--- config.mk ---
export PLATFORM = asap7
export DESIGN_NAME = log_sched
export DESIGN_NICKNAME = d
export VERILOG_FILES = /design/src/rtl/log_sched_pkg.sv /design/src/rtl/log_sched_log_unit.sv /design/src/rtl/log_sched.sv
export SDC_FILE = /design/constraint.sdc
export NUM_CORES = 1
export LEC_CHECK = 0
export ABC_AREA = 1
export BUFFER_PORTS_ARGS = -buffer_cell BUFx3_ASAP7_75t_R
export CAP_MARGIN = 25
export CELL_PAD_IN_SITES_DETAIL_PLACEMENT = 0
export CELL_PAD_IN_SITES_GLOBAL_PLACEMENT = 2
export CORE_MARGIN = 1
export CORE_UTILIZATION = 35
export CORNER = TC
export DETAILED_ROUTE_END_ITERATION = 12
export PLACE_DENSITY_LB_ADDON = 0.15
export REMOVE_ABC_BUFFERS = 1
export SLEW_MARGIN = 5
export SYNTH_ARGS = -nofsm -noshare
export SYNTH_HDL_FRONTEND = slang
export SYNTH_HIERARCHICAL = 1
export SYNTH_MINIMUM_KEEP_SIZE = 0
export SYNTH_SLANG_ARGS = --single-unit
--- constraint.sdc ---
# times in ps, capacitances in fF
create_clock -name clk -period 1280 [get_ports clk]
set_clock_uncertainty 15 [all_clocks]
set_input_delay 64 -clock clk [delete_from_list [all_inputs] [get_ports clk]]
set_output_delay 64 -clock clk [all_outputs]
set_load 0.5 [all_outputs]
--- src/rtl/log_sched_pkg.sv ---
// ============================================================================
// Module      : log_sched_pkg
// Description : Shared widths, output-slot state encoding and a reference
//               ceil(log2) function for the log_sched block.
// Revision    : 1.0 - initial release
// ============================================================================
`default_nettype none

package log_sched_pkg;

    localparam int OPW  = 8;
    localparam int RESW = 4;

    typedef enum logic [0:0] {
        SLOT_EMPTY = 1'b0,
        SLOT_FULL  = 1'b1
    } slot_state_e;

    // ceil(log2(x)) via the index of the top set bit of x-1; 0 and 1 map to 0
    function automatic logic [RESW-1:0] clog2_8(input logic [OPW-1:0] x);
        logic [OPW-1:0]  m;
        logic [RESW-1:0] r;
        r = '0;
        m = '0;
        if (x > 8'd1) begin
            m = x - 8'd1;
            for (int i = 0; i < OPW; i++) begin
                if (m[i]) r = RESW'(i + 1);
            end
        end
        return r;
    endfunction

endpackage

`default_nettype wire

--- src/rtl/log_sched_log_unit.sv ---
// ============================================================================
// Module      : log_unit
// Description : Combinational ceil(log2) of an 8-bit operand, 4-bit result.
// Revision    : 1.0 - initial release
// ============================================================================
`default_nettype none

module log_unit
    import log_sched_pkg::*;
(
    input  logic [OPW-1:0]  i_x,
    output logic [RESW-1:0] o_res
);

    // ceil(log2 x) equals the number of powers 2^k (k = 0..7) strictly below x
    always_comb begin
        o_res = '0;
        for (int k = 0; k < OPW; k++) begin
            if (i_x > (8'd1 << k)) o_res = o_res + 4'd1;
        end
    end

endmodule

`default_nettype wire

--- src/rtl/log_sched.sv ---
// ============================================================================
// Module      : log_sched
// Description : Round-robin scheduler sharing one ceil-log2 unit among NREQ
//               requesters; one-entry tagged result slot. Optional resp_exact
//               output enabled by LOG_SCHED_EXACT_EN.
// Revision    : 1.0 - initial release
// ============================================================================
`default_nettype none

module log_sched
    import log_sched_pkg::*;
#(
    parameter int NREQ = 4,
    parameter int IDW  = $clog2(NREQ)
) (
    input  logic                clk,
    input  logic                rst,
    input  logic [NREQ-1:0]     req_valid,
    input  logic [NREQ*OPW-1:0] req_data,
    output logic [NREQ-1:0]     req_ready,
    output logic                resp_valid,
    input  logic                resp_ready,
    output logic [IDW-1:0]      resp_id,
    output logic [RESW-1:0]     resp_data
`ifdef LOG_SCHED_EXACT_EN
    ,
    output logic                resp_exact
`endif
);

    slot_state_e     r_state;
    logic [IDW-1:0]  r_prio;
    logic [IDW-1:0]  r_id;
    logic [RESW-1:0] r_data;

    logic            w_can_load;
    logic            w_any;
    logic            w_accept;
    logic [IDW-1:0]  w_gnt;
    logic [IDW-1:0]  w_prio_nxt;
    logic [OPW-1:0]  w_opnd;
    logic [RESW-1:0] w_log;

    assign w_can_load = !rst && ((r_state == SLOT_EMPTY) || resp_ready);
    assign w_accept   = w_can_load && w_any;

    // First valid requester scanning from r_prio upward, wrapping at NREQ
    always_comb begin
        int idx;
        idx   = 0;
        w_any = 1'b0;
        w_gnt = '0;
        for (int k = 0; k < NREQ; k++) begin
            idx = int'(r_prio) + k;
            if (idx >= NREQ) idx = idx - NREQ;
            if (!w_any && req_valid[idx]) begin
                w_any = 1'b1;
                w_gnt = IDW'(idx);
            end
        end
    end

    always_comb begin
        w_opnd = '0;
        for (int i = 0; i < NREQ; i++) begin
            if (w_gnt == IDW'(i)) w_opnd = req_data[OPW*i +: OPW];
        end
    end

    always_comb begin
        req_ready = '0;
        if (w_accept) req_ready[w_gnt] = 1'b1;
    end

    assign w_prio_nxt = (w_gnt == IDW'(NREQ - 1)) ? '0 : w_gnt + IDW'(1);

    log_unit u_log_unit (
        .i_x   (w_opnd),
        .o_res (w_log)
    );

`ifdef LOG_SCHED_EXACT_EN
    logic r_exact;
    logic w_exact;
    assign w_exact    = (w_opnd != '0) && ((w_opnd & (w_opnd - 8'd1)) == '0);
    assign resp_exact = r_exact;

    always_ff @(posedge clk) begin
        if (rst)           r_exact <= 1'b0;
        else if (w_accept) r_exact <= w_exact;
    end
`endif

    always_ff @(posedge clk) begin
        if (rst) begin
            r_state <= SLOT_EMPTY;
            r_prio  <= '0;
            r_id    <= '0;
            r_data  <= '0;
        end else if (w_accept) begin
            r_state <= SLOT_FULL;
            r_prio  <= w_prio_nxt;
            r_id    <= w_gnt;
            r_data  <= w_log;
        end else if ((r_state == SLOT_FULL) && resp_ready) begin
            r_state <= SLOT_EMPTY;
        end
    end

    assign resp_valid = (r_state == SLOT_FULL);
    assign resp_id    = r_id;
    assign resp_data  = r_data;

endmodule

`default_nettype wire

### Yosys cells after proc, flatten, opt, wreduce, memory -nomap -nowiden

Cells that the tools add are included.

* register bits: 9
* output and inout bits: 11
* logic and storage cells: 97

* add/subtract/negate cells: 15
* magnitude comparators: 18
* equality and inequality tests: 3
* muxes and demuxes: 42
* bitwise operators: 1
* reductions and logical operators: 14

Operators by type and width (number)
* $lt 32x4->1 const B: 4
* $mux 32: 4
* $mux 4: 8
* $mux 8: 4
* $add 4x1->4 const B: 6
* $mux 1: 16
* $sub 3x3->4 const B: 3
* $mux 2: 5
* $ge 3x3->1 const B: 3
* $bmux 1 s2: 4
* $gt 8x1->1 const B: 1
* $gt 8x2->1 const B: 1
* $gt 8x3->1 const B: 1
* $gt 8x4->1 const B: 1
* $gt 8x5->1 const B: 1
* $gt 8x6->1 const B: 1
* $gt 8x7->1 const B: 1
* $gt 8x8->1 const B: 1
* $logic_and 1x1->1: 7
* $add 2x2->3 const B: 2
* $eq 2x2->1 const B: 2
* $logic_not 1->1: 4
* $sub 2x3->4 const B: 1
* $add 2x1->3 const B: 1
* other kinds (11): 11

### Logic depth before layout (Yosys ltp)

Gate-level depths: netlist of the first run.

* depth after elaboration: 36
* depth in mapped cells: 20

### Modules after synthesis

The synthesis of the first run kept the hierarchy.

By module, submodules not included
* log_sched: instances 1, cells each 204, area each 22.759 um^2
* log_unit: instances 1, cells each 34, area each 2.945 um^2

### Least setup slack after synthesis of the first run

Ideal clock, no wire load.

* kind: reg-to-reg
* start: register r_prio[0]
* end: register r_data[0], in the netlist resp_data[0]
* library setup time: 20.1 ps
* arrival time: 442.2 ps
* required time: 1244.9 ps
* slack: 802.7 ps
* cell stages (with the launch flop): 19
* path buffers: 3
* cell sequence: DFFHQNx1 > BUFx12f > NAND2x2 > OAI21x1 > NAND2x2 > NAND2x1 > OA21x2 > AOI21x1 > BUFx6f > BUFx12f > NOR3x1 > NOR2x1 > NAND2x2 > NOR2x1 > AND3x1 > AO21x1 > OAI21x1 > AOI21x1 > AO21x1

* word-level cells in the longest chain between the ends: 36
* elaborated cells between the ends (all ways): 73

RTL lines
* start: declaration: RTL line log_sched.sv:32 `logic [IDW-1:0] r_prio;`
* start signal: assignment: RTL line log_sched.sv:102 `r_prio <= w_prio_nxt;`
* branches (longest 14 deep; another with $sub 3x3->4)
* $mux 2 *: RTL line log_sched.sv:56 `if (!w_any && req_valid[idx]) begin`
* $logic_not 2->1: RTL line log_sched.sv:66 `if (w_gnt == IDW'(i)) w_opnd = req_data[OPW*i +: OPW];`
* $mux 8 (3 in series): RTL line log_sched.sv:66
* $mux 8 *: RTL line log_sched.sv:66
* named net w_opnd[1]: RTL line log_sched.sv:41 `logic [OPW-1:0] w_opnd;`
* $gt 8x1->1: RTL line log_sched_log_unit.sv:19 `if (i_x > (8'd1 << k)) o_res = o_res + 4'd1;`
* $mux 1: RTL line log_sched_log_unit.sv:19
* (+7 left out)
* $mux 4: RTL line log_sched_log_unit.sv:19
* $add 4x1->4: RTL line log_sched_log_unit.sv:19
* $mux 4: RTL line log_sched_log_unit.sv:19
* $add 4x1->4: RTL line log_sched_log_unit.sv:19
* $mux 4: RTL line log_sched_log_unit.sv:19
* $add 4x1->4: RTL line log_sched_log_unit.sv:19
* $mux 4 *: RTL line log_sched_log_unit.sv:19
* named net w_log[0]: RTL line log_sched.sv:42 `logic [RESW-1:0] w_log;`
* end signal: assignment: RTL line log_sched.sv:104 `r_data <= w_log;`
* end: declaration: RTL line log_sched.sv:34 `logic [RESW-1:0] r_data;`

Mark *: on every way through the listed nets, which the timed path passes. The select of a mux whose other input is x is not followed.
A chain may end at the register's enable or synchronous reset.

### Final worst setup path of the first run

Ends and elaborated chain as after synthesis.

==> flow_metrics.py, run 1 <==
metrics = {
    "critical_path": {
        "end_kind": "register",
        "crit_start": "r_prio[0]",
        "cp.required_ps": 1292,
        "cp.arrival_ps": 630,
        "cp_max_fo": 18,
        "crit_type": "reg -> reg",
        "rr_worst_depth": 15,
        "critical_path.startpoint_type": "register",
        "r2r_setup_slack_ps": 662,
        "r2r_end": "resp_data[0]",
        "reg2reg_from": "r_prio[0]",
    },
    "clock_tree": {
        "ctsRootBufferMaster": "BUFx2",
        "ctsResizeCount": 0,
        "clock_tree.buffer_depth": 2,
        "htreeDepth": 1,
        "cts_tree": "built",
        "clk_pin_slew_worst_paths_ps": 19,
        "ctsHoldBuffers": 0,
        "cts_buffers": 3,
        "clk_latency_ps": 38,
        "clock-sinks": 9,
        "post-cts-setup-buffers": 0,
    },
    "yosys": {
        "ys_warn_count": 33,
        "seq_area_frac_synth": 0.102,
        "synth.top_cell.area_share": 0.218,
        "ys_ff_latch": 9,
        "synth_ff_type": "DFFHQNx1",
        "synth.top_cells.by_area": "NOR3x1 (22%), NOR2x1 (11%), DFFHQNx1 (10%)",
        "ys_types": 23,
        "synth_largest_area_cell": "NOR3x1",
        "synth_area_um2": 25.7,
        "synthCells": 238,
        "syn_area_per_cell_um2": 0.108,
        "async_flop_share": 0,
    },
    "place": {
        "post-place-ws_ps": 655,
        "hpwlAfterDp_um": 371,
        "post_dp_cell_area_um2": 30.1,
        "gp_congestion": 0.518,
        "io_buffers": 49,
    },
    "timing": {
        "period_minus_slack_ps": 618,
        "finalWorstSetupSlack_ps": 662,
        "setup_viol": 0,
        "slew_viol_final": 0,
        "rsz0062_at_grt": "false",
        "clock.fmax_mhz": 1620,
        "hold_viol_final": 0,
        "fin_tns_setup_ps": 0,
        "finalCritPeriodShare": 0.483,
        "worst-slew-pin-transition_ps": 234,
        "slew_headroom": 0.268,
    },
    "floorplan": {
        "core_area_um2": 71.4,
        "die_width_um": 10.6,
        "die-area_um2": 112,
        "num_io_pins": 50,
        "initial_core_util": 0.360,
        "die_height_um": 10.6,
        "row_count": 31,
    },
    "finish": {
        "fin_area_um2": 30.4,
        "fillers": 414,
        "antenna_cells": 0,
        "final_nets": 322,
        "layout_commonest_cell": "INVx1",
        "layout-drive-gt1-share": 0.312,
        "layout_common_cells": "INVx1 (58), BUFx3 (50), NOR3x1 (35)",
        "area_growth_pct": 18.2,
    },
    "global_route": {
        "grt_start_max_net_pins": 21,
        "grt_pass1_wl_um": 739,
        "grt_pass1_vias": 1850,
        "overflow": 0,
        "gr-usage-all-layers": 0.0496,
    },
    "job": {
        "drv_cap": 0,
    },
    "min_path": {
        "hold_path.startpoint": "rst",
        "hold_end": "r_prio[1]",
        "hold_path_depth": 2,
        "min_path_type": "in -> reg",
    },
    "drt": {
        "postRouteAntennaNets": 0,
        "wire_per_inst_um": 1.24,
        "post-route-drc-count": 0,
        "wl_um": 427,
        "drtPass1Iterations": 2,
        "initialDrtViolationCount": 71,
        "vias": 1736,
        "vias_per_cell": 5.05,
    },
    "status": {
        "status": "finished clean",
    },
}
[cells by family after synthesis]
| logic type | synth area share |
|---|---|
| and+or+nand+nor | 0.562 |
| DFF | 0.102 |
| xor gates and xnor gates | 0.0130 |
| AOI/OAI and AO/OA | 0.142 |
| buffers and inverters | 0.181 |
[routing by layer]
layer  share of wire  track usage  vias up  wire length, um
M1                 -            -      810                -
M7                 0            0        -                0
M6                 0            0        0                0
M5             0.040       0.0137        0               17
M3              0.47        0.101       63              199
M2              0.43        0.109      839              183
M4             0.063       0.0161       24               27
[sequential cells by signal, summed over array words and instances, names as in the netlist]
register and flops:
resp_data 4, resp_valid 1, r_prio 2, resp_id 2
[metrics by stage]
stage | hold WS [ps] | util | instances
after floorplan | 43.7 | - | 227
after global placement | 62.1 | 0.419 | 339
after detailed placement | 62.2 | 0.421 | 340
after CTS | 21.4 | 0.425 | 344
after global routing | 20.6 | 0.425 | 344
final | 21.7 | 0.425 | 344
[synthesized netlist by cell type (8+ instances only)]
cell type   n
NOR2x1     33
AOI21x1     9
AO21x1      9
NAND2x2    12
NOR3x1     35
NAND2x1    15
INVx1      58
DFFHQNx1    9
OAI21x1    12
AND3x1      8
AND2x2     10
[worst max-delay path by stage]
stage / endpoint / slack [ps] / cells past startpoint
finish: resp_data[0] / 662 / 15
detailed placement: resp_data[0] / 655 / 15
global placement: resp_data[0] / 653 / 15
CTS: resp_data[0] / 658 / 15
global route: resp_data[0] / 630 / 16
floorplan: resp_data[0] / 681 / 15
[cell type report]
cell class | count | area (um^2) | area share
sequential | 9 | 2.62 | 0.0864
inverter | 60 | 2.65 | 0.0873
clock buffer | 4 | 0.292 | 0.00960
timing repair buffer | 51 | 4.58 | 0.151
tap | 62 | 1.81 | 0.0595
multi-input combinational | 158 | 18.4 | 0.607
[critical path, stage by stage, from the launching register on]
cell	delay (ps)
DFFHQNx1	125
XNOR2x2	57
OAI21x1	23
AND2x2	32
NAND2x1	19
INVx1	13
OAI21x1	98
NOR3x1	52
NOR2x1	25
NAND2x2	13
INVx1	19
AND3x1	33
AO21x1	28
OAI21x1	15
AOI21x1	13
AO21x1	20
Power of run 1 is not shown: default switching activity piles up to over one toggle a cycle in this logic, so the estimate is an artifact.
==> run 2: changes to the inputs <==
Settings changed: CORE_UTILIZATION 35 to 33.
Clock period 1280 ps to 580 ps, I/O delays scaled along.
==> run 2 against run 1 <==
Effect of this change:
- sequential share of layout area fell by 0.13 points
- core utilization fell by 1.7 points
- global-route usage rose by 0.15 points
- clock-buffer cell count did not move
- critical endpoint is now resp_data[1]
- largest cell class unchanged
- highest routed layer unchanged
==> flow_metrics.py, run 2 (synthesis results as in run 1) <==
metrics = {
    "drt": {
        "drtPass1Iterations": 3,
        "wl_um": 450,
        "postRouteAntennaNets": 0,
        "vias": 1840,
        "post-route-drc-count": 0,
        "vias_per_cell": 5.24,
        "wire_per_inst_um": 1.28,
        "initialDrtViolationCount": 30,
    },
    "critical_path": {
        "end_kind": "register",
        "crit_family": "simple AND/OR/NAND/NOR gates",
        "crit_chain": "BUFx3 -> XNOR2x2 -> OAI21x1 -> AND2x2 -> NAND3x1 -> INVx1 -> AOI21x1 -> BUFx6f -> NOR3x1 -> NOR2x1 -> NAND2x2 -> NOR2x1 -> AND2x2 -> OAI21x1 -> INVx1 -> NAND2x1 -> AOI21x1 -> AO21x1",
        "path_buf_inv": 4,
        "crit_slowest_cell": "DFFHQNx1",
        "cpPeakStageDelay_ps": 55,
        "cp_max_fo": 14,
        "crit_type": "reg -> reg",
        "cp.arrival_ps": 536,
        "cp.required_ps": 594,
        "critical_path.startpoint_type": "register",
    },
    "clock_tree": {
        "clock_tree.buffer_depth": 2,
        "cts_buffers": 3,
        "clock-sinks": 9,
        "clk_latency_ps": 39,
        "cts_tree": "built",
        "htreeDepth": 1,
        "ctsResizeCount": 0,
        "ctsRootBufferMaster": "BUFx2",
        "post-cts-setup-buffers": 0,
        "clk_pin_slew_worst_paths_ps": 18,
    },
    "place": {
        "post_dp_cell_area_um2": 30.5,
        "io_buffers": 49,
        "gp_congestion": 0.556,
        "hpwlAfterDp_um": 381,
    },
    "timing": {
        "rsz0062_at_grt": "false",
        "hold_viol_final": 0,
        "slew_viol_final": 0,
        "period_minus_slack_ps": 521,
        "timing.hold.ws_ps": 0.788,
        "finalCritPeriodShare": 0.899,
        "worst-slew-pin-transition_ps": 104,
        "slew_headroom": 0.674,
        "clock.fmax_mhz": 1920,
        "setup_viol": 0,
    },
    "floorplan": {
        "die-area_um2": 117,
        "num_io_pins": 50,
        "core_area_um2": 75.6,
        "die_width_um": 10.8,
        "row_count": 32,
        "initial_core_util": 0.340,
        "die_height_um": 10.8,
    },
    "status": {
        "status": "finished clean",
    },
    "global_route": {
        "overflow": 0,
        "grt_pass1_wl_um": 783,
        "gr-usage-all-layers": 0.0511,
        "grt_start_max_net_pins": 19,
        "grt_pass1_vias": 1886,
    },
    "finish": {
        "fin_area_um2": 30.9,
        "layout_common_cells": "INVx1 (58), BUFx3 (53), NOR3x1 (35)",
        "largest_reg_flops": 4,
        "area_growth_pct": 20.1,
        "final_nets": 327,
        "layout_commonest_cell": "INVx1",
        "antenna_cells": 0,
        "fillers": 420,
        "layout-drive-gt1-share": 0.324,
    },
    "job": {
        "drv_cap": 0,
    },
    "min_path": {
        "min_path_type": "in -> reg",
    },
}
run 2: cell count changes in the layout (fill, tap and decap cells not counted):
cell / previous run / this run
BUFx3: 50 / 53
BUFx6f: 0 / 2
BUFx10: 1 / 0
BUFx2: 4 / 5
run 2: worst min-delay path, delay by kind of cell:
| kind | cells | cell delay [ps] |
|---|---|---|
| buf+inv | 2 | 32 |
| compound gates | 1 | 8 |
run 2: cell type report:
class                   count  area, um^2  share of cell area
clock buffers               4       0.292             0.00945
inverters                  60        2.65              0.0860
flip-flops and latches      9        2.62              0.0850
well taps                  64        1.87              0.0605
repair buffers             56        5.00               0.162
multi-input cells         158        18.4               0.597
run 2: metal layers:
layer | up-vias | wire [um] | global-route usage | part of all wire
M4 | 29 | 33 | 0.0177 | 0.073
M1 | 821 | - | - | -
M7 | - | 0 | 0 | 0
M6 | 0 | 0 | 0 | 0
M3 | 66 | 219 | 0.103 | 0.49
M5 | 0 | 20 | 0.0147 | 0.044
M2 | 924 | 175 | 0.111 | 0.39
run 2: final timing paths:
path	start	endpoint	slack (ps)	depth (start not counted)
hold reg to reg	r_prio[0]	r_prio[0]	57	2
hold / removal	rst	r_prio[1]	0.8	3
setup / recovery	r_prio[0]	resp_data[1]	59	18
setup reg to reg	r_prio[0]	resp_data[1]	59	18
run 2: through the flow:
stage | cells | TNS [ps] | utilization | setup slack, ps
after floorplan | 227 | -34.5 | - | -18.7
after global placement | 346 | 0 | 0.404 | 48.9
after detailed placement | 346 | 0 | 0.404 | 50.9
after CTS | 351 | 0 | 0.408 | 54.8
after global routing | 351 | 0 | 0.408 | 31.2
final | 351 | 0 | 0.408 | 58.5
run 2: repair_timing:
item                                    4_1_cts  5_1_grt
hold buffers                                  1        0
endpoints found under the setup margin        0        0
hold endpoints to repair                      1        0
Power of run 2 is left out for the same reason.
==> run 3: changes to the inputs <==
Settings changed: ABC_AREA 1 to default, CORE_ASPECT_RATIO from default to 1.4, CORE_UTILIZATION 33 to 30.
==> run 3 against run 2 <==
Effect of this change:
- maximum frequency is 16% higher
- routed wire length fell by 16%
- die area shrank 23%
- first-iteration DRC count decreased by 23%
- final cell count is 29% lower
==> flow_metrics.py, run 3 <==
metrics = {
    "floorplan": {
        "row_count": 32,
        "initial_core_util": 0.311,
        "die_width_um": 8.33,
        "core_area_um2": 54.1,
        "die_height_um": 10.9,
        "num_io_pins": 50,
        "die-area_um2": 90.4,
    },
    "pwr": {
        "total_power_w": 0.0000972,
        "p_leak_nw": 17.9,
        "ir_worst_vdd_mv": 0.585,
        "power_density_nw_per_um2": 4340,
    },
    "yosys": {
        "ys_types": 25,
        "synth_top_cells_by_count": "INVx1 (20), AND2x2 (19), AO21x1 (13), OA211x2 (13)",
        "ys_ff_latch": 9,
        "synth_ff_type": "DFFHQNx1",
        "synth.top_cells.by_area": "DFFHQNx1 (16%), AO211x2 (12%), OA31x2 (10%)",
        "seq_area_frac_synth": 0.156,
        "async_flop_share": 0,
        "synth.top_cell.area_share": 0.156,
        "synth_area_um2": 16.8,
        "ys_warn_count": 33,
        "synth_largest_area_cell": "DFFHQNx1",
        "synthCells": 142,
        "syn_area_per_cell_um2": 0.118,
        "synth.most_common_cell": "INVx1",
    },
    "global_route": {
        "busiest_layer": "M3",
        "m3_usage": 0.106,
        "grt_pass1_vias": 1474,
        "grt_pass1_wl_um": 620,
        "gr-usage-all-layers": 0.0538,
        "use_m4": 0.0289,
        "overflow": 0,
        "use_m2": 0.100,
        "grt_start_max_net_pins": 21,
    },
    "status": {
        "status": "finished clean",
    },
    "drt": {
        "m3_length_um": 173,
        "vias_per_cell": 5.50,
        "wl_um": 377,
        "routed-wl-m4_um": 38,
        "wire_per_inst_um": 1.51,
        "vias": 1375,
        "postRouteAntennaNets": 0,
        "initialDrtViolationCount": 23,
        "drtPass1Iterations": 2,
        "drt-m2-wl_um": 139,
        "post-route-drc-count": 0,
    },
    "clock_tree": {
        "ctsRootBufferMaster": "BUFx2",
        "cts_tree": "built",
        "clk_pin_slew_worst_paths_ps": 18,
        "clock-sinks": 9,
        "clk_latency_ps": 39,
        "ctsHoldBuffers": 0,
        "post-cts-setup-buffers": 0,
        "ctsResizeCount": 0,
        "cts_buffers": 3,
        "clock_tree.buffer_depth": 2,
        "htreeDepth": 1,
    },
    "finish": {
        "layout-drive-gt1-share": 0.613,
        "antenna_cells": 0,
        "area_growth_pct": 33.1,
        "layout_commonest_cell": "BUFx3",
        "largest_reg_flops": 4,
        "layout_common_cells": "BUFx3 (49), INVx1 (20), AND2x2 (19)",
        "final_nets": 226,
        "fin_area_um2": 22.4,
        "utilization": 0.414,
    },
    "critical_path": {
        "reg2reg_from": "r_prio[0]",
        "r2r_setup_slack_ps": 131,
        "crit_type": "reg -> reg",
        "critical_path.startpoint_type": "register",
        "cp.arrival_ps": 469,
        "end_kind": "register",
        "cp.required_ps": 600,
        "cp_max_fo": 19,
        "rr_worst_depth": 10,
        "r2r_end": "resp_data[1]",
    },
    "timing": {
        "period_minus_slack_ps": 449,
        "slew_headroom": 0.571,
        "finalCritPeriodShare": 0.774,
        "worst-slew-pin-transition_ps": 137,
        "slew_viol_final": 0,
        "rsz0062_at_grt": "false",
        "fin_tns_setup_ps": 0,
        "clock.fmax_mhz": 2230,
        "timing.hold.ws_ps": 15.2,
        "setup_viol": 0,
        "hold_viol_final": 0,
    },
    "min_path": {
        "hold_path.startpoint": "rst",
        "hold_path_depth": 3,
        "min_path_type": "in -> reg",
        "hold_end": "r_prio[0]",
    },
    "place": {
        "gp_congestion": 0.505,
        "hpwlAfterDp_um": 325,
        "io_buffers": 49,
        "post_dp_cell_area_um2": 22.1,
    },
    "job": {
        "drv_cap": 0,
    },
}
[run 3: area by class of cell]
class                      instances  area (um^2)
sequential                         9         2.62
fill                             316         31.7
clock buffer                       4        0.292
inverter                          21        0.933
multi-input combinational        103         12.4
tap                               64         1.87
timing repair buffer              49         4.29
[run 3: through the flow]
stage / cells / setup WS [ps]
3_5_place_dp: 246 / 133
3_3_place_gp: 246 / 139
6_report: 250 / 131
4_1_cts: 250 / 131
2_1_floorplan: 133 / 156
5_1_grt: 250 / 116
[run 3: logic make-up after synthesis]
family,count (synthesis),synth area share
and+or+nand+nor,49,0.271
AOI/OAI and AO/OA,53,0.455
xor gates and xnor gates,1,0.00954
DFF,9,0.156
buffers and inverters,30,0.108
[run 3: layer usage]
metal,up-vias,share of wire
M1,589,-
M2,682,0.37
M3,76,0.46
M4,28,0.10
M5,0,0.066
M6,0,0
M7,-,0
[run 3: worst max path at each step]
stage / to / slack [ps] / depth (start not counted) / startpoint
floorplan: resp_data[0] / 156 / 10 / r_prio[0]
global placement: resp_data[0] / 139 / 10 / r_prio[0]
detailed placement: resp_data[0] / 133 / 10 / r_prio[0]
CTS: resp_data[1] / 131 / 10 / r_prio[0]
global route: resp_data[0] / 116 / 10 / r_prio[0]
finish: resp_data[1] / 131 / 10 / r_prio[0]
[run 3: power by group]
group | internal [W] | total (W) | switching (W)
clock | 0.00000697 | 0.0000135 | 0.00000655
combinational | 0.0000329 | 0.0000594 | 0.0000265
sequential | 0.0000224 | 0.0000243 | 0.00000187
[run 3: critical path, cell delays in order, from the launching register on]
cell and delay (ps):
DFFHQNx1 70, NAND2x1 25, OA211x2 44, OAI21x1 54, AND2x2 42, OA31x2 30
OR4x2 59, OA21x2 30, OA21x2 23, OR3x1 27, AO21x1 21
(Power assumes the default switching activity.)
